<file path="src/rtl/trace_dump_ctrl_if.sv">
// rtl/trace_dump_ctrl_if.sv - Wishbone master and host byte-stream signals of the trace dump controller
interface trace_dump_ctrl_if;
  logic [11:0] wbm_adr_o;
  logic [31:0] wbm_dat_o;
  logic [3:0]  wbm_sel_o;
  logic        wbm_we_o;
  logic        wbm_cyc_o;
  logic        wbm_stb_o;
  logic [31:0] wbm_dat_i;
  logic        wbm_ack_i;
  logic        wbm_err_i;
  logic [7:0]  tx_data_o;
  logic        tx_valid_o;
  logic        tx_ready_i;

  modport master (
    output wbm_adr_o, wbm_dat_o, wbm_sel_o, wbm_we_o, wbm_cyc_o, wbm_stb_o,
    output tx_data_o, tx_valid_o,
    input  wbm_dat_i, wbm_ack_i, wbm_err_i, tx_ready_i
  );

  modport slave (
    input  wbm_adr_o, wbm_dat_o, wbm_sel_o, wbm_we_o, wbm_cyc_o, wbm_stb_o,
    input  tx_data_o, tx_valid_o,
    output wbm_dat_i, wbm_ack_i, wbm_err_i, tx_ready_i
  );
endinterface

</file>
<file path="src/rtl/trace_dump_ctrl.sv">
// rtl/trace_dump_ctrl.sv - arms a trace logger trigger, waits for capture, dumps the log as bytes
module trace_dump_ctrl #(
  parameter int CAPT_WAIT = 1030,
  parameter int NWORDS    = 4096
) (
  input  logic                wb_clk_i,
  input  logic                wb_rst_i,
  input  logic                start_i,
  input  logic                abort_i,
  input  logic [31:0]         trig_val_i,
  input  logic [31:0]         trig0_i,
  output logic                busy_o,
  output logic                done_o,
  output logic                err_o,
  trace_dump_ctrl_if.master   bus
);

  localparam int          CW       = $clog2(CAPT_WAIT + 1);
  localparam logic [CW-1:0] CNT_INIT = CW'(CAPT_WAIT - 1);
  localparam logic [11:0] LAST_IDX = 12'(NWORDS - 1);

  typedef enum logic [2:0] {
    S_IDLE, S_ARM, S_WAIT_TRIG, S_WAIT_CAPT, S_RD, S_SEND, S_FIN
  } state_t;

  state_t        state_q, state_d;
  logic [31:0]   trig_q, trig_d;
  logic [CW-1:0] cnt_q, cnt_d;
  logic [11:0]   idx_q, idx_d;
  logic [31:0]   shift_q, shift_d;
  logic [1:0]    bcnt_q, bcnt_d;
  logic          err_q, err_d;

  // State and datapath registers; reset clears everything immediately
  always_ff @(posedge wb_clk_i or posedge wb_rst_i) begin
    if (wb_rst_i) begin
      state_q <= S_IDLE;
      trig_q  <= '0;
      cnt_q   <= '0;
      idx_q   <= '0;
      shift_q <= '0;
      bcnt_q  <= '0;
      err_q   <= 1'b0;
    end else begin
      state_q <= state_d;
      trig_q  <= trig_d;
      cnt_q   <= cnt_d;
      idx_q   <= idx_d;
      shift_q <= shift_d;
      bcnt_q  <= bcnt_d;
      err_q   <= err_d;
    end
  end

  // Next-state logic; abort overrides every handshake, bus error overrides ack
  always_comb begin
    state_d = state_q;
    trig_d  = trig_q;
    cnt_d   = cnt_q;
    idx_d   = idx_q;
    shift_d = shift_q;
    bcnt_d  = bcnt_q;
    err_d   = 1'b0;
    if (abort_i) begin
      state_d = S_IDLE;
    end else begin
      case (state_q)
        S_IDLE: begin
          if (start_i) begin
            trig_d  = trig_val_i;
            state_d = S_ARM;
          end
        end
        S_ARM: begin
          if (bus.wbm_err_i) begin
            err_d   = 1'b1;
            state_d = S_IDLE;
          end else if (bus.wbm_ack_i) begin
            state_d = S_WAIT_TRIG;
          end
        end
        S_WAIT_TRIG: begin
          if (trig0_i == trig_q) begin
            cnt_d   = CNT_INIT;
            state_d = S_WAIT_CAPT;
          end
        end
        S_WAIT_CAPT: begin
          if (cnt_q == '0) begin
            idx_d   = '0;
            state_d = S_RD;
          end else begin
            cnt_d = cnt_q - CW'(1);
          end
        end
        S_RD: begin
          if (bus.wbm_err_i) begin
            err_d   = 1'b1;
            state_d = S_IDLE;
          end else if (bus.wbm_ack_i) begin
            shift_d = bus.wbm_dat_i;
            bcnt_d  = 2'd0;
            state_d = S_SEND;
          end
        end
        S_SEND: begin
          if (bus.tx_ready_i) begin
            // Low byte is always the one on the stream; shift the next one down
            shift_d = shift_q >> 8;
            if (bcnt_q == 2'd3) begin
              if (idx_q == LAST_IDX) begin
                state_d = S_FIN;
              end else begin
                idx_d   = idx_q + 12'd1;
                state_d = S_RD;
              end
            end else begin
              bcnt_d = bcnt_q + 2'd1;
            end
          end
        end
        S_FIN: begin
          state_d = S_IDLE;
        end
        default: begin
          state_d = S_IDLE;
        end
      endcase
    end
  end

  // Outputs decoded from the registered state so reset clears them at once
  always_comb begin
    bus.wbm_cyc_o  = (state_q == S_ARM) || (state_q == S_RD);
    bus.wbm_stb_o  = bus.wbm_cyc_o;
    bus.wbm_we_o   = (state_q == S_ARM);
    bus.wbm_sel_o  = bus.wbm_cyc_o ? 4'hF : 4'h0;
    bus.wbm_adr_o  = (state_q == S_RD) ? idx_q : 12'd0;
    bus.wbm_dat_o  = (state_q == S_ARM) ? trig_q : 32'd0;
    bus.tx_valid_o = (state_q == S_SEND);
    bus.tx_data_o  = (state_q == S_SEND) ? shift_q[7:0] : 8'd0;
    busy_o         = (state_q != S_IDLE);
    done_o         = (state_q == S_FIN);
    err_o          = err_q;
  end

endmodule
</file>
<file path="src/flat_wrapper.sv">
// flat-port wrapper written by rule: the top's interface ports become plain ports
module trace_dump_ctrl_flat 
#(
  parameter int CAPT_WAIT = 1030,
  parameter int NWORDS    = 4096
)
  (wb_clk_i, wb_rst_i, start_i, abort_i, trig_val_i, trig0_i, busy_o, done_o, err_o, bus_wbm_adr_o, bus_wbm_dat_o, bus_wbm_sel_o, bus_wbm_we_o, bus_wbm_cyc_o, bus_wbm_stb_o, bus_tx_data_o, bus_tx_valid_o, bus_wbm_dat_i, bus_wbm_ack_i, bus_wbm_err_i, bus_tx_ready_i);
  trace_dump_ctrl_if bus_i ();
  input  logic wb_clk_i;
  input  logic wb_rst_i;
  input  logic start_i;
  input  logic abort_i;
  input  logic [31:0] trig_val_i;
  input  logic [31:0] trig0_i;
  output logic busy_o;
  output logic done_o;
  output logic err_o;
  output wire logic [$bits(bus_i.wbm_adr_o)-1:0] bus_wbm_adr_o;
  output wire logic [$bits(bus_i.wbm_dat_o)-1:0] bus_wbm_dat_o;
  output wire logic [$bits(bus_i.wbm_sel_o)-1:0] bus_wbm_sel_o;
  output wire logic [$bits(bus_i.wbm_we_o)-1:0] bus_wbm_we_o;
  output wire logic [$bits(bus_i.wbm_cyc_o)-1:0] bus_wbm_cyc_o;
  output wire logic [$bits(bus_i.wbm_stb_o)-1:0] bus_wbm_stb_o;
  output wire logic [$bits(bus_i.tx_data_o)-1:0] bus_tx_data_o;
  output wire logic [$bits(bus_i.tx_valid_o)-1:0] bus_tx_valid_o;
  input wire logic [$bits(bus_i.wbm_dat_i)-1:0] bus_wbm_dat_i;
  input wire logic [$bits(bus_i.wbm_ack_i)-1:0] bus_wbm_ack_i;
  input wire logic [$bits(bus_i.wbm_err_i)-1:0] bus_wbm_err_i;
  input wire logic [$bits(bus_i.tx_ready_i)-1:0] bus_tx_ready_i;
  assign bus_wbm_adr_o = bus_i.wbm_adr_o;
  assign bus_wbm_dat_o = bus_i.wbm_dat_o;
  assign bus_wbm_sel_o = bus_i.wbm_sel_o;
  assign bus_wbm_we_o = bus_i.wbm_we_o;
  assign bus_wbm_cyc_o = bus_i.wbm_cyc_o;
  assign bus_wbm_stb_o = bus_i.wbm_stb_o;
  assign bus_tx_data_o = bus_i.tx_data_o;
  assign bus_tx_valid_o = bus_i.tx_valid_o;
  assign bus_i.wbm_dat_i = bus_wbm_dat_i;
  assign bus_i.wbm_ack_i = bus_wbm_ack_i;
  assign bus_i.wbm_err_i = bus_wbm_err_i;
  assign bus_i.tx_ready_i = bus_tx_ready_i;
  trace_dump_ctrl #(.CAPT_WAIT(CAPT_WAIT), .NWORDS(NWORDS)) u_core (.wb_clk_i(wb_clk_i), .wb_rst_i(wb_rst_i), .start_i(start_i), .abort_i(abort_i), .trig_val_i(trig_val_i), .trig0_i(trig0_i), .busy_o(busy_o), .done_o(done_o), .err_o(err_o), .bus(bus_i));
endmodule
</file>
<file path="config.mk">
export PLATFORM = ihp-sg13g2
export DESIGN_NAME = trace_dump_ctrl_flat
export DESIGN_NICKNAME = d
export VERILOG_FILES = /design/src/rtl/trace_dump_ctrl_if.sv /design/src/rtl/trace_dump_ctrl.sv /design/src/flat_wrapper.sv
export SDC_FILE = /design/constraint.sdc
export NUM_CORES = 1
export LEC_CHECK = 0
export ABC_AREA = 0
export BUFFER_PORTS_ARGS = -buffer_cell sg13g2_buf_4
export CORE_MARGIN = 22
export CORE_UTILIZATION = 40
export CTS_BUF_LIST = sg13g2_buf_2 sg13g2_buf_4 sg13g2_buf_8
export CTS_CLUSTER_SIZE = 5
export DETAILED_ROUTE_END_ITERATION = 8
export GPL_ROUTABILITY_DRIVEN = 0
export PLACE_DENSITY = 0.61
export SKIP_LAST_GASP = 1
export SYNTH_ARGS = -nofsm -noshare
export SYNTH_HDL_FRONTEND = slang
export SYNTH_SLANG_ARGS = --single-unit
export TNS_END_PERCENT = 100
</file>
<file path="constraint.sdc">
create_clock -name wb_clk_i -period 5.2 [get_ports wb_clk_i]
set_input_delay 0.78 -clock wb_clk_i [delete_from_list [all_inputs] [get_ports wb_clk_i]]
set_output_delay 0.78 -clock wb_clk_i [all_outputs]
set_load 0.01 [all_outputs]
</file>
---- After elaboration in Yosys (flattened, before gate mapping) ----
Index checks and enable logic that the tools add are counted.
storage, ports and cells
  register bits ........................... 93
  output and inout port bits .............. 63
  logic and storage cells ................. 86
  bits of input ports ..................... 103
operators by class
  mux-type cells .......................... 36
  reductions and logical operators ........ 14
  equality and inequality tests ........... 25
  add/subtract/negate cells ............... 3
  bitwise operators ....................... 1
operators by type and width
  operator                                             number
  2-to-1 mux 32 bit                                    4
  case mux 32 bit (2 select lines)                     1
  2-to-1 mux 12 bit                                    5
  equality test 32 bit                                 1
  2-to-1 mux 3 bit                                     10
  case mux 12 bit (2 select lines)                     1
  2-to-1 mux 11 bit                                    2
  case mux 11 bit (2 select lines)                     1
  case mux 3 bit (6 select lines)                      1
  adder 12 x 1 -> 12 bit, second input constant        1
  equality test 12 bit, second input constant          1
  != test 3 x 2 -> 1 bit, second input constant        4
  AND reduction 6 bit                                  2
  logical NOT 11 bit                                   1
  subtractor 11 x 1 -> 11 bit, second input constant   1
  2-to-1 mux 2 bit                                     5
  != test 2 bit, second input constant                 5
  equality test 3 bit, second input constant           3
  2-to-1 mux 8 bit                                     1
  != test 2 x 1 -> 1 bit, second input constant        4
  AND reduction 7 bit                                  1
  equality test 3 x 2 -> 1 bit, second input constant  2
  nonzero test 2 bit                                   3
  AND reduction 5 bit                                  1
  other kinds (16)                                     18

---- Depth between registers and ports, before layout ----
  depth in word-level cells ............... 6
  gate-level depth with buffers ........... 10
  mapped depth without buffers ............ 6

---- Worst setup path after synthesis ----
OpenSTA, ideal clock, no wires.
  path kind ............................... input port to flip-flop
  start ................................... input port trig0_i[10]
  end ..................................... register u_core.cnt_q[2]
  stages on the path ...................... 6
  required time ........................... 5061 ps
  library setup time ...................... 139 ps
  buffers on the path ..................... 0
  slack ................................... 3485 ps
  arrival time ............................ 1577 ps
  path through ............................ xor2_1 nor4_1 nand4_1 nor2_2 o21ai_1 a221oi_1
between the ends
  cells in the longest elaborated chain, start to end .. 3
RTL lines
  what                                     RTL line               text
  from (decl)                              flat_wrapper.sv:14     input logic [31:0] trig0_i;
  equality test 32 bit                     trace_dump_ctrl.sv:83  if (trig0_i == trig_q) begin
  != test 2 x 1 -> 1 bit (no source line)  --
  AND reduction 4 bit (no source line)     --
  to (signal assigned)                     trace_dump_ctrl.sv:47  cnt_q <= cnt_d;
  to (decl)                                trace_dump_ctrl.sv:28  logic [CW-1:0] cnt_q, cnt_d;
No other way between the ends.
A chain may end at the register's enable or synchronous reset.

---- Worst setup path in the final report ----
  start ................................... register u_core.state_q[2]
  end ..................................... output port bus_wbm_dat_o[10]
between the ends
  cells in the longest elaborated chain, start to end .. 2
RTL lines
  what                          RTL line                text
  from (decl)                   trace_dump_ctrl.sv:26   state_t state_q, state_d;
  from (signal assigned)        trace_dump_ctrl.sv:45   state_q <= state_d;
  equality test 3 x 1 -> 1 bit  trace_dump_ctrl.sv:139  bus.wbm_dat_o = (state_q == S_ARM) ? trig_q : 32'd0;
  2-to-1 mux 32 bit             trace_dump_ctrl.sv:139
  to (decl)                     flat_wrapper.sv:19      output wire logic [$bits(bus_i.wbm_dat_o)-1:0] bus_wbm_dat_o;
No other way between the ends.

==> results.py <==
metrics = {
    "grt": {
        "grt_max_degree": 17,
        "antenna_found_initial": 0,
        "grt_overflow": 0,
        "grt_pass1_vias": 4461,
        "grtUsageTotal_pct": 7.27,
        "grt_first_pass_wirelength_um": 31700,
    },
    "critical_path": {
        "cp_max_fo": 8,
        "start_kind": "flip-flop",
        "path_class": "reg2out",
        "required_ns": 4.42,
        "critPathCaptureType": "output pin",
        "worstPathArrival_ns": 1.35,
    },
    "drt": {
        "vias": 4222,
        "routed_wl_um": 21100,
        "wl_metal2_um": 11800,
        "wl_per_cell_um": 29.6,
        "drc": 0,
        "drt_iter0_drc": 210,
        "dr_wl_metal4_um": 286,
        "drt_first_pass_iters": 4,
        "viasPerCell": 5.93,
        "postRouteAntennaNets": 0,
        "dr_wl_metal3_um": 9010,
    },
    "synth": {
        "syn-mean-instance-area_um2": 17.9,
        "synth_top_cell_by_area": "dfrbpq_1",
        "ys_seq_area_share_pct": 48.9,
        "synth.top_cell.area_share_pct": 48.9,
        "synth.area.top_cells": "dfrbpq_1 49%, mux2_1 14%, and2_1 5.5%",
        "syn_inst": 522,
        "synth_compound_area_share_pct": 8.66,
        "syn_area_um2": 9320,
        "ys_types": 32,
        "synth_mux_area_share_pct": 14.0,
        "synth_fp_nets": 625,
        "synth_comb_area_leader": "simple AND/OR/NAND/NOR gates",
        "synth.most_common_cell": "dfrbpq_1",
        "synth_xor_area_share_pct": 5.14,
        "synth-simple-area-share_pct": 17.5,
        "synth.yosys.warnings": 1,
        "ys_ff_latch": 93,
        "synth_ff_type": "dfrbpq_1",
        "synth_common_cells": "93 x dfrbpq_1, 72 x mux2_1, 57 x and2_1, 45 x o21ai_1, 32 x xor2_1",
    },
    "power_and_ir_drop": {
        "leakage_nw": 773,
        "power_mw": 1.89,
        "power.density_nw_per_um2": 157,
        "vdd_drop_max_uv": 4150,
    },
    "floorplanning": {
        "rows": 40,
        "dieArea_um2": 38700,
        "start_util_pct": 40.5,
        "dieWidth_um": 197,
        "tap_cells": 0,
        "dieHeight_um": 197,
        "core-area_um2": 23000,
        "ios": 166,
    },
    "cts": {
        "post-cts-setup-buffer-count": 0,
        "clock_sink_count": 93,
        "cts-resized-gates": 0,
        "clkTransAtPathRegs_ns": 0.03,
        "insertion_delay_ns": 0.23,
        "holdBufCountCts": 0,
        "htreeDepth": 4,
        "cts_made_buffers": 17,
        "cts_tree": "built",
        "cts_root_buffer": "buf_8",
        "cts_max_path_buffers": 2,
    },
    "run_status": {
        "violations": "fanout limit",
        "outcome": "complete, but fails checks",
    },
    "sta": {
        "rsz0062_at_grt": "false",
        "fmax_mhz": 470,
        "skew_ns": 0.00327,
        "drv_slew": 0,
        "drv_fanout": 1,
        "fin_crit_ns": 2.13,
        "fin_setup_tns_ns": 0,
        "hold_viol_final": 0,
        "tightest_slew_ns": 0.382,
        "finalCritPeriodShare_pct": 40.9,
        "timing.slew.headroom_pct": 84.8,
        "setup_viol": 0,
    },
    "run": {
        "maxCapViolations": 0,
    },
    "finish": {
        "n_antenna_cell": 0,
        "finalNetCount": 814,
        "area_growth_pct": 29.3,
        "layout-drive-gt1-share_pct": 26.7,
        "fillers": 1295,
    },
    "worst_hold_path": {
        "hp-class": "reg2reg",
    },
    "placement": {
        "io_buffer_count": 165,
        "hpwl_um": 17600,
    },
}
[sequential cells by signal (all words and copies together), names as in the netlist]
register	flops
u_core.idx_q	12
u_core.shift_q	32
u_core.trig_q	32
u_core.bcnt_q	2
u_core.state_q	3
u_core.err_o	1
u_core.cnt_q	11
[worst max-delay path, stage by stage, from the launching register on]
cell	delay (ns)
dfrbpq_1	0.22
nor2_1	0.10
and2_1	0.16
buf_1	0.15
buf_1	0.12
buf_1	0.15
and2_1	0.13
buf_4	0.09
[report_power, final]
| part | switching (mW) | total (mW) | internal [mW] |
|---|---|---|---|
| combinational | 0.125 | 0.316 | 0.191 |
| sequential | 0.0632 | 1.16 | 1.09 |
| clock | 0.178 | 0.418 | 0.240 |
[final cells by class]
cell class | count | area [µm²] | share of cell area [%]
Inverter | 23 | 127 | 1.05
Sequential cell | 93 | 4560 | 37.8
Clock buffer | 17 | 401 | 3.33
Multi-Input combinational cell | 365 | 4230 | 35.1
Clock inverter | 3 | 16.3 | 0.135
Timing Repair Buffer | 211 | 2730 | 22.6
[logic make-up (layout without fill, tap and decap cells)]
kind of cell | count (synthesis) | in the layout
muxes | 72 | 72
DFF | 93 | 93
buffers and inverters | 64 | 254
and+or+nand+nor | 177 | 177
xor gates and xnor gates | 33 | 33
AOI/OAI and AO/OA | 83 | 83
[path summary, 6_finish.rpt]
check | from | end | slack [ns] | depth (start not counted)
setup / recovery | u_core.state_q[2] | bus_wbm_dat_o[10] | 3.07 | 7
hold / removal | u_core.shift_q[27] | u_core.shift_q[27] | 0.31 | 2
setup reg to reg | u_core.state_q[0] | u_core.shift_q[12] | 3.39 | 9
hold reg to reg | u_core.shift_q[27] | u_core.shift_q[27] | 0.31 | 2
max in group asynchronous | wb_rst_i | u_core.trig_q[28] | 3.40 | 6
min in group asynchronous | wb_rst_i | u_core.shift_q[7] | 0.85 | 2
[stage by stage]
stage	instances	hold slack (ns)	utilization, %	area, µm²	worst slack (ns)
2_1_floorplan	522	0.272	-	9320	2.61
3_3_place_gp	692	0.283	50.6	11600	3.08
3_5_place_dp	692	0.295	50.6	11600	3.05
4_1_cts	712	0.306	52.4	12100	3.03
5_1_grt	712	0.323	52.4	12100	2.93
6_report	712	0.307	52.4	12100	3.07
[routing by layer]
| metal | track usage [%] | vias up | part of all wire [%] |
|---|---|---|---|
| Metal5 | 0 | - | 0 |
| Metal3 | 10.8 | 56 | 43 |
| Metal2 | 19.2 | 1924 | 56 |
| Metal1 | - | 2242 | - |
| Metal4 | 0 | 0 | 1.4 |
[layout by cell type (no fill, tap or decap), drive strengths merged]
master,count
xor2,32
and4,2
nand4,3
o21ai,45
nor3,14
nand2,16
xnor2,1
and3,4
dfrbpq,93
inv,26
and2,57
a22oi,3
nand2b,5
nand3,21
nor2,30
mux2,72
a221oi,2
a21oi,27
buf,228
or2,1
a21o,6
nor4,14
or3,5
nand3b,3
nor2b,2
Note: power is estimated with default switching activity, not from simulation.
